### src/rtl/cu_pkg.sv
// Shared definitions for the control unit: widths, opcodes, the T-state
// encoding, the control-word bit layout and the ALU operation codes.
package cu_pkg;

    localparam int unsigned CTRL_W = 28;
    localparam int unsigned OP_W   = 5;
    localparam int unsigned ALU_W  = 4;
    localparam int unsigned STEP_W = 4;

    // Instruction opcodes (IR[31:27])
    localparam logic [OP_W-1:0] OP_LD   = 5'b00000;
    localparam logic [OP_W-1:0] OP_ST   = 5'b00010;
    localparam logic [OP_W-1:0] OP_ADD  = 5'b00011;
    localparam logic [OP_W-1:0] OP_SUB  = 5'b00100;
    localparam logic [OP_W-1:0] OP_BR   = 5'b10010;
    localparam logic [OP_W-1:0] OP_JR   = 5'b10011;
    localparam logic [OP_W-1:0] OP_JAL  = 5'b10100;
    localparam logic [OP_W-1:0] OP_NOP  = 5'b11010;
    localparam logic [OP_W-1:0] OP_HALT = 5'b11011;

    // ALU operation select
    localparam logic [ALU_W-1:0] ALU_ADD = 4'b0000;
    localparam logic [ALU_W-1:0] ALU_SUB = 4'b0001;

    // T-state encoding doubles as the debug step value (T0W reports as 0)
    typedef enum logic [3:0] {
        ST_T0   = 4'd0,
        ST_T1   = 4'd1,
        ST_T2   = 4'd2,
        ST_T3   = 4'd3,
        ST_T4   = 4'd4,
        ST_T5   = 4'd5,
        ST_T6   = 4'd6,
        ST_T7   = 4'd7,
        ST_RST  = 4'd8,
        ST_T0W  = 4'd9,
        ST_HALT = 4'd15
    } state_e;

    // Control word layout: pc_out is bit 27, spare is bit 0
    typedef struct packed {
        logic pc_out;
        logic pc_in;
        logic inc_pc;
        logic mar_in;
        logic mdr_in;
        logic mdr_out;
        logic ir_in;
        logic read;
        logic ram_in;
        logic y_in;
        logic zlow_in;
        logic zlow_out;
        logic zhigh_in;
        logic zhigh_out;
        logic hi_in;
        logic lo_in;
        logic hi_out;
        logic lo_out;
        logic c_out;
        logic ba_out;
        logic gra;
        logic grb;
        logic grc;
        logic r_in;
        logic r_out;
        logic con_in;
        logic r15_in;
        logic spare;
    } ctrl_t;

endpackage

### src/rtl/control_unit.sv
// control_unit: Moore T-state sequencer for a simple RISC datapath.
//   Clock   - rising-edge system clock
//   Clear   - asynchronous active-low reset
//   step_go - (only with CU_SINGLE_STEP_EN) release the next instruction
//   opcode  - IR[31:27]; must be stable by the end of T2
//   CON_FF  - branch condition flag
//   ctrl    - registered control word (layout: cu_pkg::ctrl_t)
//   alu_op  - registered ALU select
//   Run     - 1 while sequencing, 0 in HALT
//   step    - registered T-state number (RST=8, HALT=15)
// Build option CU_SINGLE_STEP_EN: the FSM idles in T0 with ctrl=0 until
// step_go is sampled high, then issues the T0 fetch word the next cycle.
module control_unit
    import cu_pkg::*;
(
    input  logic              Clock,
    input  logic              Clear,
`ifdef CU_SINGLE_STEP_EN
    input  logic              step_go,
`endif
    input  logic [OP_W-1:0]   opcode,
    input  logic              CON_FF,
    output logic [CTRL_W-1:0] ctrl,
    output logic [ALU_W-1:0]  alu_op,
    output logic              Run,
    output logic [STEP_W-1:0] step
);

`ifdef CU_SINGLE_STEP_EN
    localparam state_e FETCH_ST = ST_T0W;
`else
    localparam state_e FETCH_ST = ST_T0;
`endif

    state_e             state_q, state_d;
    logic [OP_W-1:0]    op_q, op_d;
    ctrl_t              ctrl_q, ctrl_d;
    logic [ALU_W-1:0]   alu_q, alu_d;
    logic               run_q, run_d;
    logic [STEP_W-1:0]  step_q, step_d;

    // State, latched opcode and output registers
    always_ff @(posedge Clock or negedge Clear) begin
        if (!Clear) begin
            state_q <= ST_RST;
            op_q    <= '0;
            ctrl_q  <= '0;
            alu_q   <= ALU_ADD;
            run_q   <= 1'b1;
            step_q  <= STEP_W'(ST_RST);
        end else begin
            state_q <= state_d;
            op_q    <= op_d;
            ctrl_q  <= ctrl_d;
            alu_q   <= alu_d;
            run_q   <= run_d;
            step_q  <= step_d;
        end
    end

    // Next-state logic; opcode is captured on the T2->T3 edge
    always_comb begin
        state_d = state_q;
        op_d    = op_q;
        case (state_q)
            ST_RST:  state_d = FETCH_ST;
            ST_T0W: begin
`ifdef CU_SINGLE_STEP_EN
                if (step_go) state_d = ST_T0;
`else
                state_d = ST_T0;
`endif
            end
            ST_T0:   state_d = ST_T1;
            ST_T1:   state_d = ST_T2;
            ST_T2: begin
                state_d = ST_T3;
                op_d    = opcode;
            end
            ST_T3: begin
                case (op_q)
                    OP_JAL, OP_ADD, OP_SUB,
                    OP_LD, OP_ST, OP_BR:    state_d = ST_T4;
                    OP_HALT:                state_d = ST_HALT;
                    default:                state_d = FETCH_ST;
                endcase
            end
            ST_T4:   state_d = (op_q == OP_JAL) ? FETCH_ST : ST_T5;
            ST_T5:   state_d = (op_q == OP_ADD || op_q == OP_SUB) ? FETCH_ST : ST_T6;
            ST_T6:   state_d = (op_q == OP_BR) ? FETCH_ST : ST_T7;
            ST_T7:   state_d = FETCH_ST;
            ST_HALT: state_d = ST_HALT;
            default: state_d = FETCH_ST;
        endcase
    end

    // Output decode of the state being entered, so registered outputs line
    // up with the state. The br T6 decision uses CON_FF at the T5->T6 edge;
    // CON_FF is already settled since CONin fired in T3.
    always_comb begin
        ctrl_d = '0;
        alu_d  = ALU_ADD;
        run_d  = (state_d != ST_HALT);
        step_d = (state_d == ST_T0W) ? STEP_W'(0) : STEP_W'(state_d);
        case (state_d)
            ST_T0: begin
                ctrl_d.pc_out  = 1'b1;
                ctrl_d.mar_in  = 1'b1;
                ctrl_d.inc_pc  = 1'b1;
                ctrl_d.zlow_in = 1'b1;
            end
            ST_T1: begin
                ctrl_d.zlow_out = 1'b1;
                ctrl_d.pc_in    = 1'b1;
                ctrl_d.read     = 1'b1;
                ctrl_d.mdr_in   = 1'b1;
            end
            ST_T2: begin
                ctrl_d.mdr_out = 1'b1;
                ctrl_d.ir_in   = 1'b1;
            end
            ST_T3: begin
                case (op_d)
                    OP_JR:  begin ctrl_d.gra = 1'b1; ctrl_d.r_out = 1'b1; ctrl_d.pc_in = 1'b1; end
                    OP_JAL: begin ctrl_d.pc_out = 1'b1; ctrl_d.r15_in = 1'b1; end
                    OP_ADD, OP_SUB: begin ctrl_d.grb = 1'b1; ctrl_d.r_out = 1'b1; ctrl_d.y_in = 1'b1; end
                    OP_LD, OP_ST:   begin ctrl_d.grb = 1'b1; ctrl_d.ba_out = 1'b1; ctrl_d.y_in = 1'b1; end
                    OP_BR:  begin ctrl_d.gra = 1'b1; ctrl_d.r_out = 1'b1; ctrl_d.con_in = 1'b1; end
                    default: ;
                endcase
            end
            ST_T4: begin
                case (op_d)
                    OP_JAL: begin ctrl_d.gra = 1'b1; ctrl_d.r_out = 1'b1; ctrl_d.pc_in = 1'b1; end
                    OP_ADD, OP_SUB: begin
                        ctrl_d.grc     = 1'b1;
                        ctrl_d.r_out   = 1'b1;
                        ctrl_d.zlow_in = 1'b1;
                        alu_d          = (op_d == OP_SUB) ? ALU_SUB : ALU_ADD;
                    end
                    OP_LD, OP_ST: begin ctrl_d.c_out = 1'b1; ctrl_d.zlow_in = 1'b1; end
                    OP_BR:  begin ctrl_d.pc_out = 1'b1; ctrl_d.y_in = 1'b1; end
                    default: ;
                endcase
            end
            ST_T5: begin
                case (op_d)
                    OP_ADD, OP_SUB: begin ctrl_d.zlow_out = 1'b1; ctrl_d.gra = 1'b1; ctrl_d.r_in = 1'b1; end
                    OP_LD, OP_ST:   begin ctrl_d.zlow_out = 1'b1; ctrl_d.mar_in = 1'b1; end
                    OP_BR:  begin ctrl_d.c_out = 1'b1; ctrl_d.zlow_in = 1'b1; end
                    default: ;
                endcase
            end
            ST_T6: begin
                case (op_d)
                    OP_LD: begin ctrl_d.read = 1'b1; ctrl_d.mdr_in = 1'b1; end
                    OP_ST: begin ctrl_d.gra = 1'b1; ctrl_d.r_out = 1'b1; ctrl_d.mdr_in = 1'b1; end
                    OP_BR: begin ctrl_d.zlow_out = 1'b1; ctrl_d.pc_in = CON_FF; end
                    default: ;
                endcase
            end
            ST_T7: begin
                case (op_d)
                    OP_LD: begin ctrl_d.mdr_out = 1'b1; ctrl_d.gra = 1'b1; ctrl_d.r_in = 1'b1; end
                    OP_ST: ctrl_d.ram_in = 1'b1;
                    default: ;
                endcase
            end
            default: ;
        endcase
    end

    assign ctrl   = ctrl_q;
    assign alu_op = alu_q;
    assign Run    = run_q;
    assign step   = step_q;

endmodule

### config.mk
export PLATFORM = asap7
export DESIGN_NAME = control_unit
export DESIGN_NICKNAME = d
export VERILOG_FILES = /design/src/rtl/cu_pkg.sv /design/src/rtl/control_unit.sv
export SDC_FILE = /design/constraint.sdc
export NUM_CORES = 1
export LEC_CHECK = 0
export BUFFER_PORTS_ARGS = -buffer_cell BUFx2_ASAP7_75t_R
export CORE_ASPECT_RATIO = 0.5
export CORE_MARGIN = 1
export CORE_UTILIZATION = 55
export CORNER = BC
export DETAILED_ROUTE_END_ITERATION = 10
export PLACE_DENSITY = 0.87
export SLEW_MARGIN = 5
export SYNTH_ARGS = -nofsm -noshare
export SYNTH_HDL_FRONTEND = slang
export SYNTH_SLANG_ARGS = --single-unit
export TNS_END_PERCENT = 50
### constraint.sdc
# times in ps, capacitances in fF
create_clock -name Clock -period 400 [get_ports Clock]
set_input_delay 80 -clock Clock [delete_from_list [all_inputs] [get_ports Clock]]
set_output_delay 80 -clock Clock [all_outputs]
set_load 10 [all_outputs]
# --- Word-level counts from Yosys, hierarchy flattened ---
# Cells that the tools add are included.
# Widths: inputs -> output; s select.
totals:
  register_bits: 39
  inputBits: 8
  output_inout_bits: 37
  wordCells: 108
classes:
  eq_ne: 28
  n_mux: 42
  n_reduce_logical: 12
ops:
  columns: ["operator", "count"]
  rows:
  - ["$pmux 4 s8", 1]
  - ["$eq 5x5->1 const B", 6]
  - ["$eq 4x3->1 const B", 7]
  - ["$mux 1", 21]
  - ["$eq 5x2->1 const B", 4]
  - ["$eq 4x2->1 const B", 4]
  - ["$pmux 1 s2", 7]
  - ["$pmux 1 s3", 4]
  - ["$eq 5x3->1 const B", 2]
  - ["$logic_not 5->1", 2]
  - ["$mux 3", 3]
  - ["$eq 4x1->1 const B", 2]
  - ["$eq 4x4->1 const B", 2]
  - ["$logic_not 4->1", 2]
  - ["$pmux 4 s2", 1]
  - ["$reduce_or 4->1", 2]
  - ["$reduce_or 2->1", 3]
  - ["$reduce_or 6->1", 1]
  - ["$mux 5", 1]
  - ["$pmux 1 s5", 1]
  - ["$mux 4", 1]
  - ["$ne 4x4->1 const B", 1]
  - ["$pmux 1 s4", 1]
  - ["$reduce_or 3->1", 1]
  - ["2 further kinds", 2]

# --- Depth between registers and ports, before layout ---
# Gate-level depths: netlist of run 1.
logic_depth:
  ltp_word: 6
  depth_mapped: 8
  mapped_depth_nobuf: 7

# --- Worst setup path before layout of run 1 ---
# No wires, ideal clock.
synth_path:
  kind: "register to register"
  startpoint: "reg state_q[3]"
  endpoint: "reg alu_q[0], in the netlist alu_op[0]"
  setup_time_ps: 14.9
  arrival_time_ps: 208.6
  required_time_ps: 385.1
  path_slack_ps: 176.4
  stages_incl_launch_ff: 7
  n_path_buf: 0
  synth_period_minus_slack_ps: 223.6
  cell_sequence: "DFFASRHQNx1 > INVx2 > OR3x1 > OA21x2 > AND4x2 > OA211x2 > AND4x2"
synth_via:
  elab_chain_cells: 6
  word_cells_on_any_way: 17
  cone_classes: "10 x eq/ne; 5 x mux; 2 x reduce/logical"
synth_rtl:
  columns: ["item", "line", "rtl"]
  rows:
  - ["from (decl)", "control_unit.sv:35", "state_e state_q, state_d;"]
  - ["from (signal assigned)", "control_unit.sv:52", "state_q <= state_d;"]
  - ["$eq 4x2->1", "control_unit.sv:65", "case (state_q)"]
  - ["$mux 5", "control_unit.sv:65", null]
  - ["$eq 5x3->1 or $eq 5x2->1 (tied branches)", "control_unit.sv:133, control_unit.sv:139", null]
  - ["$mux 1 or $reduce_or 2->1 (tied branches)", "control_unit.sv:139, control_unit.sv:133", null]
  - ["$mux 1", "control_unit.sv:133", "case (op_d)"]
  - ["$mux 1 *", "control_unit.sv:105", "case (state_d)"]
  - ["net alu_d[0]", "control_unit.sv:38", "logic [ALU_W-1:0] alu_q, alu_d;"]
  - ["to (signal assigned)", "control_unit.sv:55", "alu_q <= alu_d;"]
  - ["to (decl)", "control_unit.sv:38", null]
# Mark *: on every way through the listed nets, which the timed path passes. The rest lies on a longest branch.

==> key figures, run 1 <==
Worst setup path
  – Critical path buffer and inverter count: 2
  – Crit. Startpoint: state_q[1]$_DFF_PN0_
  – Critical setup path kind: reg -> out
  – Slowest CP cell: DFFASRHQNx1
  – RR Endpoint: alu_op[0]$_DFF_PN0_
  – CP top delay family: flip-flops
  – FF-to-FF setup slack: 147 ps
  – Critical path's largest stage delay: 73 ps
  – Crit end category: primary output
  – Critical Path, Cell by Cell: INVx2 -> BUFx2
  – Worst r2r src: state_q[0]$_DFF_PN0_
  – Worst-path maximum fanout: 12
  – Crit path arrival time: 177 ps
  – Setup crit end: step[1]
  – Worst R2R Path Depth: 6
  – Worst Path Required: 320 ps
  – Worst setup SP type: flip-flop
  – WP depth: 2

Route
  – DR vias: 2102
  – Max Used Layer: M5
  – M3 WL: 251 microns
  – First drt pass iteration count: 2
  – DRC: 0
  – Final ANT Viol Nets: 0
  – Via-to-Cell Ratio: 6.69
  – M4 Wirelength: 86 microns
  – DR iter-0 viols: 53
  – Post-Route WL: 560 microns
  – M2 Routed Length: 198 microns
  – DR WL/cell: 1.78 microns

STA
  – Min Tclk post-route: 257 ps
  – Worst-margin pin slew: 108 ps
  – Setup violators final: 0
  – TNS Setup: 0 ps
  – Fin crit share: 0.642
  – RSZ-0062 raised after global routing: no
  – Clk_skew: 3.99 ps
  – Final setup margin: 143 ps
  – Max Freq: 3900 MHz
  – Final Max Tran Viols: 0
  – Max_slew headroom: 0.661
  – Endpoints failing hold: 0

Placement
  – Buffers on Ports: 34
  – Placed insts: 306
  – GPL Wtd Cong: 0.558
  – Post-place setup slack: 156 ps
  – Final HPWL DP: 453 microns

Synth
  – Post-synthesis compound-gate area fraction: 0.166
  – Adder-cell share of the synthesized area: 0
  – Synth Register Bits: 32
  – Mapped cell area: 28.9 sq um
  – Simple-gate share of the synthesized area: 0.293
  – Share of flip-flops with an asynchronous set or reset: 1.00
  – Seq/Total Area, Yosys: 0.419
  – Distinct cells, synth: 47
  – Syn avg cell area: 0.138 sq um
  – Post-synthesis xor/xnor area fraction: 0.00554
  – Top FF cell, synth: DFFASRHQNx1
  – Synth Instances: 210
  – Yosys warnings: 1
  – Combinational family with the most area after synthesis: simple AND/OR/NAND/NOR gates

Clocking
  – TritonCTS Buffers: 5
  – Clock Tree Buf Depth: 2
  – CTS tree: done
  – CTS Hold Bufs: 0
  – Root buffer cell: BUFx2
  – H-tree levels: 2
  – Clock Sinks: 32
  – Worst-Skew Late Latency: 38 ps
  – Resize count post-CTS: 0
  – Clk slew on worst S/H paths: 25 ps
  – Setup bufs post-CTS: 0

GRT
  – Grt total ovfl: 0
  – Number of global-route vias before repair: 1970
  – Total GRT Usage: 0.0813
  – Largest net degree at the start of global routing: 33
  – First-pass GRT wire length: 909 microns

Floorplanning
  – Number of cell rows: 18
  – I/O Pins: 45
  – Chip height: 7.13 microns
  – Chip width: 12.3 microns
  – DIE AREA: 87.4 sq um
  – Initial Utilization: 0.583
  – Core Region: 49.6 sq um

Pwr
  – Peak VDD IR: 8.27 mV
  – Power per cell area: 22100 mW/mm^2
  – Overall Power: 743 uW
  – Leakage power: 16.5 nW

Layout
  – Nets: 285
  – Share of cells above drive strength 1: 0.335
  – Area growth, synth to finish: 16.2%
  – Diode count: 0
  – Most frequent cells in the layout: 40 x BUFx2, 34 x INVx1, 32 x DFFASRHQNx1, 32 x TIEHIx1, 11 x AND3x1
  – Finished Layout Cells: 314
  – Most common cell after layout, fill and taps aside: BUFx2

Flow run
  – Max-cap violations: 0

Run status
  – Status: finished clean

Worst hold path
  – Hold WC Path Type: in -> async
==> cell type report <==
| cell class | count | area [sq um] |
|---|---|---|
| tie cells | 42 | 1.84 |
| clock buffers | 7 | 0.612 |
| repair buffers | 34 | 2.48 |
| well taps | 36 | 1.05 |
| flip-flops and latches | 32 | 12.1 |
| multi-input cells | 120 | 13.4 |
| fillers | 271 | 16.0 |
| clock inverters | 1 | 0.0875 |
| inverters | 42 | 2.01 |
==> metrics by stage <==
stage / util / hold slack, ps / cell area [sq um]
floorplan: - / 47.9 / 30.7
global placement: 0.664 / 51.1 / 32.9
detailed placement: 0.664 / 51.9 / 32.9
CTS: 0.678 / 52.2 / 33.6
global route: 0.678 / 52.7 / 33.6
finish: 0.678 / 52.6 / 33.6
==> logic make-up after synthesis <==
| kind of cell | count (synthesis) |
|---|---|
| DFF | 32 |
| and+or+nand+nor | 82 |
| other | 2 |
| xor gates and xnor gates | 1 |
| AOI/OAI and AO/OA | 37 |
| buffers and inverters | 56 |
==> worst min path at each step <==
stage,start,end,slack [ps],depth (start not counted)
after floorplan,op_q[3]$_DFF_PN0_,op_q[3]$_DFF_PN0_,48,1
after global placement,op_q[3]$_DFF_PN0_,op_q[3]$_DFF_PN0_,51,1
after detailed placement,op_q[3]$_DFF_PN0_,op_q[3]$_DFF_PN0_,52,1
after CTS,op_q[3]$_DFF_PN0_,op_q[3]$_DFF_PN0_,52,1
after global routing,opcode[4],ctrl[2]$_DFF_PN0_,53,2
final,Clear,state_q[0]$_DFF_PN0_,53,1
==> synth_stat cells, types with 3 or more instances <==
cell	count	share of area
INVx1	34	0.051
DFFASRHQNx1	32	0.42
AND3x1	11	0.033
BUFx2	10	0.025
NAND2x1	10	0.030
NOR2x1	9	0.027
AO21x1	7	0.021
OR3x1	7	0.021
AND2x2	6	0.018
AND4x1	6	0.021
INVx2	6	0.012
OA21x2	5	0.018
OR4x1	5	0.018
AO221x1	4	0.020
OA211x2	4	0.016
AND4x2	3	0.012
AND5x1	3	0.012
BUFx6f	3	0.015
OAI21x1	3	0.012
OR2x2	3	0.0091
OR4x2	3	0.012
OR5x1	3	0.012
==> flip-flops by register name (all words and copies together) (netlist names) <==
register and flops:
alu_op 1, ctrl 21, op_q 5, Run 1
state_q 4
==> where the power goes <==
part           switching [mW]  internal (mW)  leakage, nW
registers              0.0475          0.151         3.50
clock network          0.0429         0.0328        0.478
logic                   0.300          0.168         12.5
total                   0.391          0.352         16.5
==> layer usage <==
layer | GRT usage | vias to the layer above
M6 | 0 | 0
M1 | - | 807
M4 | 0.0301 | 26
M3 | 0.157 | 165
M2 | 0.186 | 1104
M7 | 0 | -
M5 | 0.0270 | 0
Note: power is estimated with default switching activity, not from simulation.
==> run 2: changes to the inputs <==
- ABC_AREA: default -> 1
- clock period: 400 -> 260 ps (I/O delays scaled with it)
==> key figures, run 2 <==
Run status
  – Status: finished clean

Worst hold path
  – Hold WC Path Type: in -> async

Clocking
  – Setup bufs post-CTS: 0
  – CTS tree: done
  – CTS Hold Bufs: 0
  – TritonCTS Buffers: 5
  – H-tree levels: 2
  – Clock Sinks: 32
  – Clock Tree Buf Depth: 2
  – Worst-Skew Late Latency: 38 ps
  – Root buffer cell: BUFx2
  – Clk slew on worst S/H paths: 25 ps
  – Resize count post-CTS: 0

Layout
  – Share of cells above drive strength 1: 0.261
  – Nets: 291
  – Most common cell after layout, fill and taps aside: INVx1
  – Diode count: 0
  – Max reg flops: 21
  – Most frequent cells in the layout: 45 x INVx1, 40 x BUFx2, 32 x DFFASRHQNx1, 32 x TIEHIx1, 30 x NAND2x1
  – Final core utilization: 0.679
  – Area growth, synth to finish: 18.9%

Route
  – DR WL/cell: 1.48 microns
  – DRC: 0
  – Via-to-Cell Ratio: 5.69
  – Post-Route WL: 472 microns
  – Final ANT Viol Nets: 0
  – M3 WL: 218 microns
  – M2 Routed Length: 192 microns
  – M4 Wirelength: 44 microns
  – DR vias: 1822
  – First drt pass iteration count: 2
  – DR iter-0 viols: 10

Floorplanning
  – Chip width: 12.0 microns
  – I/O Pins: 45
  – DIE AREA: 84.1 sq um
  – Number of cell rows: 18
  – Initial Utilization: 0.571
  – Chip height: 7.01 microns
  – Core Region: 48.3 sq um

Placement
  – Final HPWL DP: 380 microns
  – GPL Wtd Cong: 0.538
  – Post-place setup slack: 15.4 ps
  – Buffers on Ports: 34

Synth
  – Syn avg cell area: 0.129 sq um
  – Distinct cells, synth: 23
  – Most common cell in the netlist: INVx1
  – Mapped cell area: 27.6 sq um
  – Ranking of synthesized cells by area: DFFASRHQNx1 44%, NAND2x1 9.5%, NOR2x1 7.3%
  – Yosys warnings: 1
  – Synth Instances: 213
  – Top FF cell, synth: DFFASRHQNx1
  – Post-synth top area cell: DFFASRHQNx1
  – Commonest cells post-synth: 45 x INVx1, 32 x DFFASRHQNx1, 30 x NAND2x1
  – Synth Register Bits: 32
  – Share of flip-flops with an asynchronous set or reset: 1.00
  – Area fraction of the dominant cell type after synthesis: 0.440
  – Seq/Total Area, Yosys: 0.440

Worst setup path
  – Worst-path maximum fanout: 9
  – Crit. Startpoint: state_q[0]$_DFF_PN0_
  – Worst Path Required: 293 ps
  – Worst setup SP type: flip-flop
  – Worst r2r src: state_q[0]$_DFF_PN0_
  – Crit path arrival time: 284 ps
  – Crit end category: flip-flop
  – Critical setup path kind: reg -> reg
  – FF-to-FF setup slack: 9 ps

STA
  – Clk_skew: 3.84 ps
  – Max Freq: 3980 MHz
  – Final setup margin: 8.55 ps
  – Worst-margin pin slew: 108 ps
  – Final Max Tran Viols: 0
  – Setup violators final: 0
  – Min Tclk post-route: 251 ps
  – TNS Setup: 0 ps
  – Endpoints failing hold: 0
  – Fin crit share: 0.967
  – Max_slew headroom: 0.664
  – Hold Slack: 28.4 ps
  – RSZ-0062 raised after global routing: no

GRT
  – Total GRT Usage: 0.0736
  – M4 GRT Util: 0.0274
  – Grt total ovfl: 0
  – M3 usage: 0.144
  – Grt peak-use layer: M2
  – First-pass GRT wire length: 802 microns
  – Number of global-route vias before repair: 1752
  – M2 Resource Use GR: 0.166
  – Largest net degree at the start of global routing: 33

Pwr
  – Leakage power: 15.6 nW
  – Peak VDD IR: 12.6 mV
  – Overall Power: 1.16 mW
  – Power per cell area: 35500 mW/mm^2

Flow run
  – Max-cap violations: 0
## run 2: cell count changes after synthesis, sizes merged, moves of 6 or more
cell / delta
NAND2: +22
INV: +9
OR4: -6
AOI21: +6
OAI21: +10
AND4: -9
OR3: -10
NOR2: +19
AND3: -8
## run 2: path summary, 6_finish.rpt
check                                            end  depth (start not counted)
worst max-delay path               ctrl[6]$_DFF_PN0_                         11
worst min-delay path            state_q[1]$_DFF_PN0_                          1
worst max register to register     ctrl[6]$_DFF_PN0_                         11
worst min register to register     op_q[2]$_DFF_PN0_                          3
max in group asynchronous       state_q[3]$_DFF_PN1_                          1
min in group Clock                 ctrl[8]$_DFF_PN0_                          3
## run 2: area by class of cell
type                       count  area, sq um
tap                           36         1.05
inverter                      51         2.36
fill                         275         15.5
clock buffer                   7        0.671
multi-input combinational    117         12.2
clock inverter                 1       0.0729
sequential                    32         12.1
timing repair buffer          34         2.48
tie                           42         1.84
## run 2: cells by family (layout without fill, tap and decap cells)
logic type             after synthesis  after routing  share of synthesized area
other                                2             42                    0.00317
flip-flops                          32             32                      0.440
AND/OR/NAND/NOR                     89             89                      0.329
AO/OA/AOI/OAI                       28             28                      0.113
buffers and inverters               62             93                      0.115
## run 2: layer usage
metal	share of wire	vias to the layer above
M5	0.034	0
M4	0.093	22
M7	0	-
M6	0	0
M1	-	717
M3	0.46	105
M2	0.41	978
## run 2: where the power goes
| part | internal (mW) | leakage, nW | switching (mW) |
|---|---|---|---|
| Sequential | 0.239 | 3.47 | 0.0540 |
| Clock | 0.0587 | 0.538 | 0.0654 |
| Combinational | 0.206 | 11.5 | 0.539 |
## run 2: through the flow
step / cells / instance area (sq um)
after CTS: 320 / 32.8
after floorplan: 253 / 29.3
final: 320 / 32.8
after global routing: 320 / 32.8
after detailed placement: 312 / 32.0
after global placement: 312 / 32.0
## run 2: worst max-delay path, cell delays in order (launching register included)
cell         delay (ps)
DFFASRHQNx1          63
INVx5                10
NOR2x2               16
NAND2x2              21
NAND2x1              16
OAI21x1              26
NAND2x1              20
NOR2x2               16
OAI21x1              18
INVx2                11
NOR2x1               16
NOR2x1               10
==> run 3: changes to the inputs <==
- ABC_AREA: 1 -> default
- CORE_UTILIZATION: 55 -> 35
- PLACE_DENSITY: 0.87 -> 0.62
==> key figures, run 3 (same netlist as run 1, synthesis figures left out) <==
Worst setup path
  – Critical setup path kind: reg -> reg
  – Crit end category: flip-flop
  – Worst setup SP type: flip-flop
  – Crit path arrival time: 264 ps
  – Worst Path Required: 287 ps
  – Worst-path maximum fanout: 9

GRT
  – First-pass GRT wire length: 960 microns
  – Grt total ovfl: 0
  – Number of global-route vias before repair: 1943
  – Largest net degree at the start of global routing: 33
  – Total GRT Usage: 0.0602

Floorplanning
  – Number of cell rows: 23
  – Chip height: 8.43 microns
  – Initial Utilization: 0.364
  – I/O Pins: 45
  – Chip width: 14.9 microns
  – Core Region: 79.5 sq um
  – DIE AREA: 125 sq um

Layout
  – Share of cells above drive strength 1: 0.346
  – Max reg flops: 21
  – Finished Layout Cells: 329
  – Area growth, synth to finish: 19.4%
  – Diode count: 0
  – Nets: 290
  – Most frequent cells in the layout: 35 x BUFx2, 34 x INVx1, 32 x DFFASRHQNx1, 32 x TIEHIx1, 11 x AND3x1
  – Design area: 34.6 sq um
  – Most common cell after layout, fill and taps aside: BUFx2

Route
  – Final ANT Viol Nets: 0
  – Post-Route WL: 613 microns
  – DRC: 0
  – Via-to-Cell Ratio: 6.56
  – DR WL/cell: 1.86 microns
  – DR iter-0 viols: 56
  – First drt pass iteration count: 3
  – DR vias: 2157

Placement
  – Post-DP Area: 33.7 sq um
  – Final HPWL DP: 488 microns
  – Post-place setup slack: 27.2 ps
  – Placed insts: 321
  – Buffers on Ports: 34
  – GPL Wtd Cong: 0.599

Flow run
  – Max-cap violations: 0

Clocking
  – CTS tree: done
  – Clk slew on worst S/H paths: 16 ps
  – Resize count post-CTS: 0
  – Setup bufs post-CTS: 0
  – H-tree levels: 2
  – TritonCTS Buffers: 5
  – Clock Sinks: 32
  – Clock Tree Buf Depth: 2
  – CTS Hold Bufs: 0
  – Root buffer cell: BUFx4
  – Worst-Skew Late Latency: 41 ps

STA
  – Endpoints failing hold: 0
  – Clk_skew: 2.57 ps
  – Worst-margin pin slew: 111 ps
  – Min Tclk post-route: 237 ps
  – Max Freq: 4220 MHz
  – Final setup margin: 22.9 ps
  – TNS Setup: 0 ps
  – RSZ-0062 raised after global routing: no
  – Max_slew headroom: 0.654
  – Fin crit share: 0.912
  – Final Max Tran Viols: 0
  – Setup violators final: 0

Pwr
  – Power per cell area: 34600 mW/mm^2
  – Leakage power: 17.0 nW
  – Peak VDD IR: 8.57 mV
  – Overall Power: 1.20 mW

Worst hold path
  – Hold WC Path Type: in -> reg

Run status
  – Status: finished clean
[run 3: power by group]
part | switching, mW | internal (mW)
clock network | 0.0654 | 0.0787
registers | 0.0476 | 0.234
logic | 0.497 | 0.275
total | 0.610 | 0.587
[run 3: through the flow]
step	hold WS (ps)	util
2_1_floorplan	26.2	-
3_3_place_gp	55.5	0.424
3_5_place_dp	56.7	0.424
4_1_cts	24.3	0.435
5_1_grt	25.0	0.435
6_report	25.1	0.435
[run 3: metal layers]
metal  share of wire  vias up  global-route usage  wire length, microns
M1                 -      817                   -                     -
M2              0.41     1170               0.149                   252
M3              0.43      148               0.109                   266
M4              0.11       22              0.0202                    70
M5             0.038        0              0.0169                    23
M6                 0        0                   0                     0
M7                 0        -                   0                     0
[run 3: cell type report]
type	instances	area, sq um
Tap cell	46	1.34
Clock buffer	7	0.816
Fill cell	420	44.9
Multi-Input combinational cell	120	13.4
Clock inverter	1	0.0729
Inverter	42	2.01
Sequential cell	32	12.1
Tie cell	42	1.84
Timing Repair Buffer	39	2.92
[run 3: worst max-delay path, cell delays in order, from the launching register on]
cell and delay [ps]:
DFFASRHQNx1 65, NAND2x2 28, OR3x2 22, OR2x2 19
AND4x2 32, OA211x2 29, AND4x2 26
[run 3: path summary, 6_finish.rpt]
kind | start | to | slack, ps | cells past startpoint
setup / recovery | state_q[2]$_DFF_PN0_ | alu_op[0]$_DFF_PN0_ | 23 | 6
hold / removal | opcode[4] | ctrl[2]$_DFF_PN0_ | 25 | 2
setup reg to reg | state_q[2]$_DFF_PN0_ | alu_op[0]$_DFF_PN0_ | 23 | 6
hold reg to reg | op_q[3]$_DFF_PN0_ | op_q[3]$_DFF_PN0_ | 57 | 2
max in group asynchronous | Clear | state_q[3]$_DFF_PN1_ | 193 | 1
min in group asynchronous | Clear | ctrl[21]$_DFF_PN0_ | 25 | 1
